## config.mk

```make
export PLATFORM = ihp-sg13g2
export DESIGN_NAME = mem_port_arbiter
export DESIGN_NICKNAME = d
export VERILOG_FILES = /design/src/rtl/mem_port_arbiter.sv
export SDC_FILE = /design/constraint.sdc
export NUM_CORES = 1
export LEC_CHECK = 0
export BUFFER_PORTS_ARGS = -buffer_cell sg13g2_buf_1
export CORE_MARGIN = 22
export CORE_UTILIZATION = 49
export CTS_CLUSTER_DIAMETER = 120
export DETAILED_ROUTE_END_ITERATION = 8
export PLACE_DENSITY_LB_ADDON = 0.3
export SYNTH_ARGS = -nofsm -noshare
export SYNTH_HDL_FRONTEND = slang
export SYNTH_SLANG_ARGS = --single-unit
```

## constraint.sdc

```tcl
create_clock -name clk -period 1.8 [get_ports clk]
set_input_delay 0.09 -clock clk [delete_from_list [all_inputs] [get_ports clk]]
set_output_delay 0.09 -clock clk [all_outputs]
set_load 0.1 [all_outputs]
```

## src/rtl/mem_port_arbiter.sv

```systemverilog
// Arbiter sharing one single-ported memory between instruction fetch and the
// data stage. Data wins by default; fetch is forced through after STARVE_MAX
// consecutive denied cycles. Reads return one cycle after the grant.
module mem_port_arbiter #(
  parameter int ADDR_W     = 6,
  parameter int STARVE_MAX = 3
) (
  input  logic              clk,
  input  logic              rst,
  input  logic              if_req,
  input  logic [ADDR_W-1:0] if_addr,
  output logic              if_gnt,
  output logic [31:0]       if_rdata,
  output logic              if_valid,
  input  logic              d_req,
  input  logic              d_we,
  input  logic [2:0]        d_funct3,
  input  logic [ADDR_W-1:0] d_addr,
  input  logic [31:0]       d_wdata,
  output logic              d_gnt,
  output logic [31:0]       d_rdata,
  output logic              d_valid,
  output logic              mem_read,
  output logic              mem_write,
  output logic [2:0]        mem_funct3,
  output logic [ADDR_W-1:0] mem_addr,
  output logic [31:0]       mem_wdata,
  input  logic [31:0]       mem_rdata,
  output logic              stall_if
);

  typedef enum logic [1:0] {IDLE, DATA_RD, DATA_WR, FETCH} state_t;

  localparam logic [3:0] STARVE_LIM = 4'(STARVE_MAX);

  state_t      state_reg, state_next;
  logic [3:0]  starve_reg, starve_next;
  logic [31:0] if_rdata_reg, d_rdata_reg;
  logic        if_gnt_c, d_gnt_c;

  // Grant decision; nothing is granted while reset is held low.
  always_comb begin
    if_gnt_c = 1'b0;
    d_gnt_c  = 1'b0;
    if (rst) begin
      if (if_req && (!d_req || starve_reg == STARVE_LIM)) begin
        if_gnt_c = 1'b1;
      end else if (d_req) begin
        d_gnt_c = 1'b1;
      end
    end
  end

  // Starvation counter: counts denied fetch cycles, saturating at the limit.
  always_comb begin
    starve_next = starve_reg;
    if (!if_req || if_gnt_c) begin
      starve_next = 4'd0;
    end else if (starve_reg < STARVE_LIM) begin
      starve_next = starve_reg + 4'd1;
    end
  end

  // Owner FSM next state and memory-side drive for the granted requester.
  always_comb begin
    state_next = IDLE;
    mem_read   = 1'b0;
    mem_write  = 1'b0;
    mem_funct3 = 3'b000;
    mem_addr   = '0;
    mem_wdata  = 32'd0;
    if (d_gnt_c) begin
      state_next = d_we ? DATA_WR : DATA_RD;
      mem_read   = ~d_we;
      mem_write  = d_we;
      mem_funct3 = d_funct3;
      mem_addr   = d_addr;
      mem_wdata  = d_wdata;
    end else if (if_gnt_c) begin
      state_next = FETCH;
      mem_read   = 1'b1;
      mem_funct3 = 3'b010;
      mem_addr   = if_addr;
    end
  end

  // State register and starvation counter; reset aborts any access in flight.
  always_ff @(posedge clk or negedge rst) begin
    if (!rst) begin
      state_reg  <= IDLE;
      starve_reg <= 4'd0;
    end else begin
      state_reg  <= state_next;
      starve_reg <= starve_next;
    end
  end

  // Capture read data on the edge after the grant; hold until the next capture.
  always_ff @(posedge clk or negedge rst) begin
    if (!rst) begin
      if_rdata_reg <= 32'd0;
      d_rdata_reg  <= 32'd0;
    end else begin
      if (d_gnt_c && !d_we) begin
        d_rdata_reg <= mem_rdata;
      end
      if (if_gnt_c) begin
        if_rdata_reg <= mem_rdata;
      end
    end
  end

  assign if_gnt   = if_gnt_c;
  assign d_gnt    = d_gnt_c;
  assign if_rdata = if_rdata_reg;
  assign d_rdata  = d_rdata_reg;
  assign if_valid = (state_reg == FETCH);
  assign d_valid  = (state_reg == DATA_RD);
  assign stall_if = rst & if_req & ~if_gnt_c;

endmodule

```

## Yosys cells after proc, flatten, opt, wreduce, memory -nomap -nowiden

Index checks and enable logic that the tools add are counted.

| word-level totals | value |
|---|---|
| bits of input ports | 84 |
| register bits | 70 |
| logic and storage cells | 39 |

| operators by class | value |
|---|---|
| mux-type cells | 18 |
| reduce and logical (&&, ||, !) cells | 8 |
| equality and inequality tests | 3 |
| add/subtract/negate cells | 1 |
| bitwise gates (word level) | 4 |
| order comparisons | 1 |

Operators by type and width:

| cell | number |
|---|---|
| 32-bit two-way mux | 1 |
| 6-bit two-way mux | 2 |
| 1-bit two-way mux | 8 |
| 2-bit two-way mux | 4 |
| 4-bit two-way mux | 2 |
| 4-bit by 1-bit adder with 4-bit output, second input constant | 1 |
| 4-bit by 2-bit == test with 1-bit output, second input constant | 1 |
| 4-bit by 2-bit less-than comparator with 1-bit output, second input constant | 1 |
| 1-bit logical NOT | 3 |
| 3-bit two-way mux | 1 |
| 1-bit AND | 2 |
| 2-bit by 1-bit == test with 1-bit output, second input constant | 1 |
| 2-bit == test, second input constant | 1 |
| 1-bit logical AND | 2 |
| 1-bit logical OR | 2 |
| 1-bit inverter | 2 |
| 2-bit nonzero test | 1 |

## Longest topological paths before layout

Gate-level depths: netlist (run 1).

| depth | value |
|---|---|
| depth after elaboration | 7 |
| depth in mapped cells | 7 |
| gate-level depth less buffers | 4 |

## Least setup slack after synthesis (run 1)

No wires, ideal clock.

| timing path | value |
|---|---|
| path type | register -> register |
| from | register starve_reg[2] |
| to | register state_reg[0] |
| clock period less this slack | 1.590 ns |
| library setup time | 0.331 ns |
| path slack | 0.210 ns |
| stages on the path, launching flop included | 6 |
| data arrival time | 1.259 ns |
| data required time | 1.469 ns |
| path through | dfrbpq_1 or2_1 o21ai_1 buf_4 nand2_1 a21oi_1 |

| on the way | value |
|---|---|
| longest elaborated chain between the ends | 7 |

RTL lines:

| item | line | text |
|---|---|---|
| start: declaration | 37 | `logic [3:0] starve_reg, starve_next;` |
| start signal: assignment | 94 | `starve_reg <= starve_next;` |
| 4-bit by 2-bit == test with 1-bit output * | 46 | `if (if_req && (!d_req \|\| starve_reg == STARVE_LIM)) begin` |
| 1-bit logical OR * | 46 |  |
| 1-bit logical AND * | 46 |  |
| 1-bit two-way mux | 46 |  |
| 1-bit two-way mux | 45 | `if (rst) begin` |
| 2-bit two-way mux | 79 | `end else if (if_gnt_c) begin` |
| 2-bit two-way mux * | 72 | `if (d_gnt_c) begin` |
| end signal: assignment | 93 | `state_reg <= state_next;` |
| end: declaration | 36 | `state_t state_reg, state_next;` |

Mark *: on every way between the ends. The rest lies on a longest branch, timed or not.
A chain may end at the register's enable or synchronous reset.

## Worst setup path after layout (run 1)

| timing path | value |
|---|---|
| from | register starve_reg[2] |
| to | output mem_read |

| on the way | value |
|---|---|
| longest elaborated chain between the ends | 7 |

RTL lines:

| item | line | text |
|---|---|---|
| 4-bit by 2-bit == test with 1-bit output * | 46 |  |
| 1-bit logical OR * | 46 |  |
| 1-bit logical AND * | 46 |  |
| 1-bit two-way mux | 46 |  |
| 1-bit two-way mux | 45 |  |
| 1-bit two-way mux | 79 |  |
| 1-bit two-way mux * | 72 |  |
| end: declaration | 23 | `output logic mem_read,` |

Marked as above.

==> results list, run 1 <==
* Outcome: finished with violations
* Violations in the final reports: fanout limit
- Via total after detailed routing: 2692
- For this run, the post-layout net count is 585.
* Cell count after placement: 449
* Number of unique standard cell types used by synthesis: 20
- Routability-driven placement finished with a final weighted congestion of 0.578.
* Average wire per standard cell: 30.9 µm
* Warning count from the yosys run: 1
* Aggregate routed wire length: 15700 µm
- Across the run, the number of max-cap violations was 0.
* List of cells traversed by the critical path: or2_1 > o21ai_1 > buf_1 > buf_1 > nand2_1 > a21oi_1 > buf_2
* CTS tree: built
* Area growth from synthesis to layout: 50.5%
* Overall routing resource usage: 9.25%
- Share of the synthesized area in the top cell type: 60.0%
- The total overflow left after global routing is 0.
* Top delay family on crit path: buffers and inverters
* Width of the die: 152 µm
* Maximum root-to-sink buffer count: 2
* Critical path type: reg2out
- For this design the static power due to leakage is 267 nW.
- Tap insertion was completed with 0 tapcells.
- Cell types with the highest counts after synthesis: 70 x sg13g2_dfrbpq_1, 64 x sg13g2_mux2_1, 38 x sg13g2_and2_1, 12 x sg13g2_a21oi_1, 12 x sg13g2_nand3_1
- For the worst setup path, the data required time is 1.71 ns.
- Dpl hpwl: 12800 µm
- For this run, the detailed router's first-pass iteration total came to 4.
- Most frequently used cell type in the post-synthesis netlist: sg13g2_dfrbpq_1
- Minimum clock period after layout: 1.64 ns
- Starting utilization of the core area: 50.2%
- Number of instances in the synthesized netlist: 236
- Avg Cell Area, Syn: 24.2 µm²
- The die covers 23100 µm².
- Multiplexer share of the synthesized area: 20.3%
* Total I/O pin count: 196
- In this run the post-CTS setup repair buffer count came out at 0.
- In this design, the critical path's most frequently occurring cell is sg13g2_buf_1.
- At the pin with the least slew margin, the transition time is 0.448 ns.
* Cell types with the largest area share after synthesis: sg13g2_dfrbpq_1 60%, sg13g2_mux2_1 20%, sg13g2_and2_1 6.0%
- Global-route wire length before repair: 23000 µm
- For this run, the number of standard cells in the final layout without fillers is 509.
* Capturing element type of the critical path: output port
- Number of antenna cells inserted: 0
* Largest family of logic cells by synthesized area: multiplexers
- Detail Route Antenna Nets: 0
- Post-synthesis compound-gate area fraction: 2.48%
- Main flop type after synthesis: sg13g2_dfrbpq_1
- On the worst path, the slowest cell contributes a delay of 0.25 ns.
* Largest net degree at the start of global routing: 17
* Area share of xor/xnor cells in the synthesized design: 0%
* Number of failing setup endpoints in the final timing report: 0
* Post-Route Setup TNS: 0 ns
- Quantity of I/O buffers inserted on ports: 195
- Setup repair after global routing left no endpoint under its margin.
* Post-synthesis sequential area ratio: 60.0%
- Number of core rows: 28
- For this design, the slowest cell found on the critical path is sg13g2_buf_2.
- The total area inside the core boundary comes to 11400 µm².
- Crit-path max FO: 6
* Largest clock skew in the final design: 0.00314 ns
- Of the available clock period, the critical path in the final layout requires 91.3%.
- The worst hold path belongs to the class in2async.
* Final-report max-slew violation count: 0
* Worst VDD drop: 0.00620 V
* Cell chosen for the clock root: sg13g2_buf_4
- Max-fanout violation count: 1
* Level count of the clock H-tree: 4
- Syn Std Cell Area: 5720 µm²
- Fmax achieved: 0.609 GHz
* Post-synthesis net count: 320
- Sort of element at the start of the critical path: flop
* Clock transition at the registers of the reported paths: 0.03 ns
- Clock tree synthesis inserted a total of 17 buffers.
- Total clock sinks: 70
- In this run the vertical extent of the chip is 152 µm.
* Fraction of layout cells with a size suffix above 1: 13.2%
* Vias in the first global route: 2826
* Worst-skew pair later-pin latency: 0.33 ns
* Number of failing hold endpoints at the final stage: 0
* CTS Hold Bufs: 33
- Vias per Instance: 5.29
- For this design the ratio of total power to cell area is 619 nW/µm².
- Top cell type by total area after synthesis: sg13g2_dfrbpq_1
- DRC marker count from the first detailed-route iteration: 127
- Buffering stage count on the worst path with inverters included: 3
* DRC violations left: 0
* Simple-gate area share of the yosys netlist: 10.6%
* Worst EP arrival: 1.55 ns
- Number of antenna violations at the first check in global routing: 0
- Measured against its own limit, the worst slew margin works out to 82.1%.
- Synthesis inferred 70 register bits.
- CTS-repair resized insts: 0
==> cell usage in the layout (no fill, tap or decap), drive strengths merged <==
| master | instances |
|---|---|
| o21ai | 2 |
| or2 | 1 |
| dlygate4sd3 | 33 |
| a21oi | 13 |
| nand4 | 2 |
| nor3 | 1 |
| dfrbpq | 70 |
| mux2 | 64 |
| nor2b | 3 |
| and2 | 38 |
| buf | 246 |
| nand2 | 8 |
| inv | 13 |
| nor2 | 3 |
| nand3 | 12 |
==> cells by family (layout without fill, tap and decap cells) <==
family | Yosys count | count (layout)
AOI/OAI and AO/OA | 15 | 15
buffers and inverters | 19 | 292
DFF | 70 | 70
muxes | 64 | 64
and+or+nand+nor | 68 | 68
==> stage by stage <==
stage / utilization, % / setup slack [ns] / hold slack [ns] / area, µm² / power (mW)
3_3_place_gp: 66.9 / 0.495 / 0.282 / 7620 / 4.19
5_1_grt: 75.6 / 0.00450 / 0.0637 / 8600 / 5.48
6_report: 75.6 / 0.157 / 0.0667 / 8600 / 5.33
4_1_cts: 75.6 / 0.138 / 0.0525 / 8600 / 5.35
3_5_place_dp: 66.9 / 0.443 / 0.293 / 7620 / 4.20
2_1_floorplan: - / 0.210 / 0.187 / 5720 / 3.86
==> final timing paths <==
path,start,slack [ns],depth (start not counted),endpoint
max reg2reg,starve_reg[2],0.47,6,if_rdata[12]
min,rst,0.07,1,starve_reg[2]
min reg2reg,starve_reg[2],0.30,1,starve_reg[2]
min in group clk,d_req,0.07,3,starve_reg[0]
max in group asynchronous,rst,0.89,5,if_rdata[28]
max,starve_reg[2],0.16,7,mem_read
==> worst register-to-register path, stage delays in order (launching register included) <==
cell and delay, ns:
sg13g2_dfrbpq_1 0.19, sg13g2_or2_1 0.12, sg13g2_o21ai_1 0.11, sg13g2_nor2b_1 0.15, sg13g2_buf_2 0.17, sg13g2_buf_1 0.25
sg13g2_mux2_1 0.22
==> cell type report <==
| type | count | area (µm²) |
|---|---|---|
| Sequential cell | 70 | 3430 |
| Timing Repair Buffer | 262 | 2800 |
| Fill cell | 424 | 2780 |
| Multi-Input combinational cell | 147 | 1910 |
| Clock buffer | 17 | 392 |
| Clock inverter | 10 | 54.4 |
| Inverter | 3 | 16.3 |
==> per-layer routing <==
metal	track usage (%)	routed length, µm
Metal5	0	0
Metal3	12.0	5740
Metal2	26.8	9750
Metal4	0	229
==> power breakdown <==
| part | internal [mW] | switching, mW |
|---|---|---|
| clock network | 0.685 | 0.411 |
| logic | 0.372 | 1.33 |
| registers | 2.44 | 0.0947 |
Note: power is estimated with default switching activity, not from simulation.
==> run 2: changes to the inputs <==
Settings changed: BUFFER_PORTS_ARGS -buffer_cell sg13g2_buf_1 to unset, CELL_PAD_IN_SITES_DETAIL_PLACEMENT set to 1, CELL_PAD_IN_SITES_GLOBAL_PLACEMENT set to 2, CORE_UTILIZATION 49 to 42, DONT_BUFFER_PORTS set to 1.
==> results list, run 2 (same netlist as run 1, synthesis figures left out) <==
* Outcome: finished with violations
* Violations in the final reports: fanout limit
* Hold Path Sink: state_reg[0]
* Level count of the clock H-tree: 4
- Dividing the final minimum period by the clock period gives 91.7%.
- For this floorplan the total number of well-tap instances is 0.
- Die area: 25800 µm²
- The worst hold path belongs to the class in2reg.
- After floorplanning, the core was sized to cover 13200 µm².
- After clock tree synthesis, the clock-pin slew on the worst setup and hold paths is 0.03 ns.
- TritonCTS Buffers: 17
* Max-slew headroom at the worst pin: 80.7%
- For this design, the slowest cell found on the critical path is sg13g2_buf_2.
* P_sw: 1.80 mW
- Final-report max-slew violation count: 0
- Starting utilization of the core area: 43.4%
- Aggregate routed wire length: 14500 µm
* Dpl hpwl: 10800 µm
- Power density over cell area: 749 nW/µm²
- The critical path runs through a total of 7 cells.
- Global-route wire length before repair: 20600 µm
- The final count of hold timing violations is 0.
- Fraction of layout cells with a size suffix above 1: 14.0%
* Stage delay of the slowest cell on the critical path: 0.23 ns
* Largest net degree at the start of global routing: 76
- Timing startpoint of the critical path: starve_reg[2]
* Number of failing setup endpoints in the final timing report: 0
- Area growth from synthesis to layout: 20.4%
- DRC marker count from the first detailed-route iteration: 80
- Routed wl Metal3: 5600 µm
* Max-fanout violation count: 2
- Critical path type: reg2out
- Clock latency on the worst-skew pair, taken at its later pin, is 0.33 ns.
- Worst VDD drop: 0.00482 V
* Clk network pwr share: 21.9%
* Unrepaired setup endpoints after global routing: false
- After detailed routing, the average wire length per cell comes to 44.1 µm.
- For the final database, setup skew stands at 0.00347 ns.
- The first TritonRoute pass finished after 4 iterations.
- At the end of the flow, the number of nets in the layout was 405.
- Along the worst hold path, the cell count comes to 4.
- The cell family contributing the most delay on the critical path is buffers and inverters.
- Vias per Instance: 6.24
* CTS tree: built
- Combinational logic is responsible for 9.5% of the overall power.
- For the worst setup path, the data required time is 1.71 ns.
- The finished cells cover 6880 µm².
* Overall routing resource usage: 7.60%
- Critical register-to-register path startpoint: starve_reg[2]
* Cell chosen for the clock root: sg13g2_buf_4
* DRC violations left: 0
* Via total after detailed routing: 2052
* Number of antenna cells inserted: 0
- Minimum clock period after layout: 1.65 ns
- STA classifies the critical path startpoint as a flop.
- Timing would allow up to 0.606 GHz.
* Cells on worst reg2reg path: 7
* Metal2 WL: 8890 µm
- GP Congestion: 0.558
- Setup slack on the worst reg-to-reg path comes out at 0.36 ns.
- Summed over all cells, the static leakage comes to 427 nW.
- Crit-path max FO: 6
- In this run the most critical hold path is launched from d_req.
* Quantity of I/O buffers inserted on ports: 0
* Max Used Layer: Metal4
* Sequential share of power: 68.5%
- Post-Route Setup TNS: 0 ns
- Measured slew at the worst slew-check pin: 0.485 ns
* List of cells traversed by the critical path: or2_1 > o21ai_1 > buf_2 > buf_1 > nand3_1 > a21oi_1 > buf_2
- The via count of the first global-routing pass is 2287.
* Number of antenna violations at the first check in global routing: 0
- Most used cell along the critical path: sg13g2_buf_2
- Across the run, the number of max-cap violations was 0.
* Most common library cell in the layout ignoring fill and taps: sg13g2_dfrbpq_1
- Metal4 WL post-DR: 6 µm
* Total I/O pin count: 196
- Internal: 3.35 mW
* Number of core rows: 30
- Y dimension of the die: 161 µm
* Switching fraction of total power: 34.9%
- Capturing element type of the critical path: output port
- The critical path contains buffers and inverters numbering 3 combined.
- Worst EP arrival: 1.56 ns
- Leftover overflow at the end of global routing: 0
* Total clock sinks: 70
- Maximum root-to-sink buffer count: 2
- The count of nets left with antenna violations once routing finished came out at 0.
* Post-place instance area: 5690 µm²
* Reg-to-reg endpoint: if_rdata[20]
* Most frequent cells in the layout: 70 x sg13g2_dfrbpq_1, 64 x sg13g2_mux2_1, 39 x sg13g2_dlygate4sd3_1
- In this run the horizontal extent of the chip is 161 µm.
[run 2: final cells by class]
class | count | area, µm²
clock buffers | 17 | 392
clock inverters | 10 | 54.4
fillers | 772 | 6290
inverters | 3 | 16.3
multi-input cells | 147 | 1930
flip-flops and latches | 70 | 3430
repair buffers | 82 | 1060
[run 2: power groups by stage]
stage	registers (mW)	logic [mW]	clock network (mW)
after global routing	3.56	0.524	1.22
after CTS	3.55	0.464	1.16
after detailed placement	3.56	0.402	0
after global placement	3.56	0.391	0
final	3.53	0.491	1.13
after floorplan	3.48	0.379	0
[run 2: worst max path at each step]
stage | to
detailed placement | mem_wdata[25]
global placement | mem_wdata[25]
global route | mem_wdata[25]
CTS | mem_wdata[27]
finish | mem_addr[1]
floorplan | state_reg[0]
[run 2: repair_timing]
item                                   4_1_cts  5_1_grt
resized for setup                           11        6
setup endpoints to repair                   16        6
endpoints found under the hold margin      140       70
pin swaps                                    1        0
hold buffers                                38        2
setup buffers                                1        0
[run 2: layer usage]
metal | vias to the layer above | track usage [%]
Metal1 | 1042 | -
Metal2 | 1006 | 21.2
Metal3 | 4 | 10.5
Metal4 | 0 | 0
Metal5 | - | 0
[run 2: metrics by stage]
stage	setup WS (ns)	utilization (%)	power, mW	hold WS, ns	cells
after floorplan	0.210	-	3.86	0.187	236
after global placement	0.363	43.2	3.95	0.200	261
after detailed placement	0.296	43.2	3.96	0.209	261
after CTS	0.112	51.5	5.17	-0.124	327
after global routing	0.0290	52.2	5.31	0.175	329
final	0.149	52.2	5.15	0.170	329
[run 2: worst register-to-register path, delay by kind of cell, from the launching register on]
family | cells | stage delay [ns]
AOI/OAI and AO/OA | 1 | 0.17
DFF | 1 | 0.20
buffers and inverters | 3 | 0.47
muxes | 1 | 0.22
and+or+nand+nor | 2 | 0.26
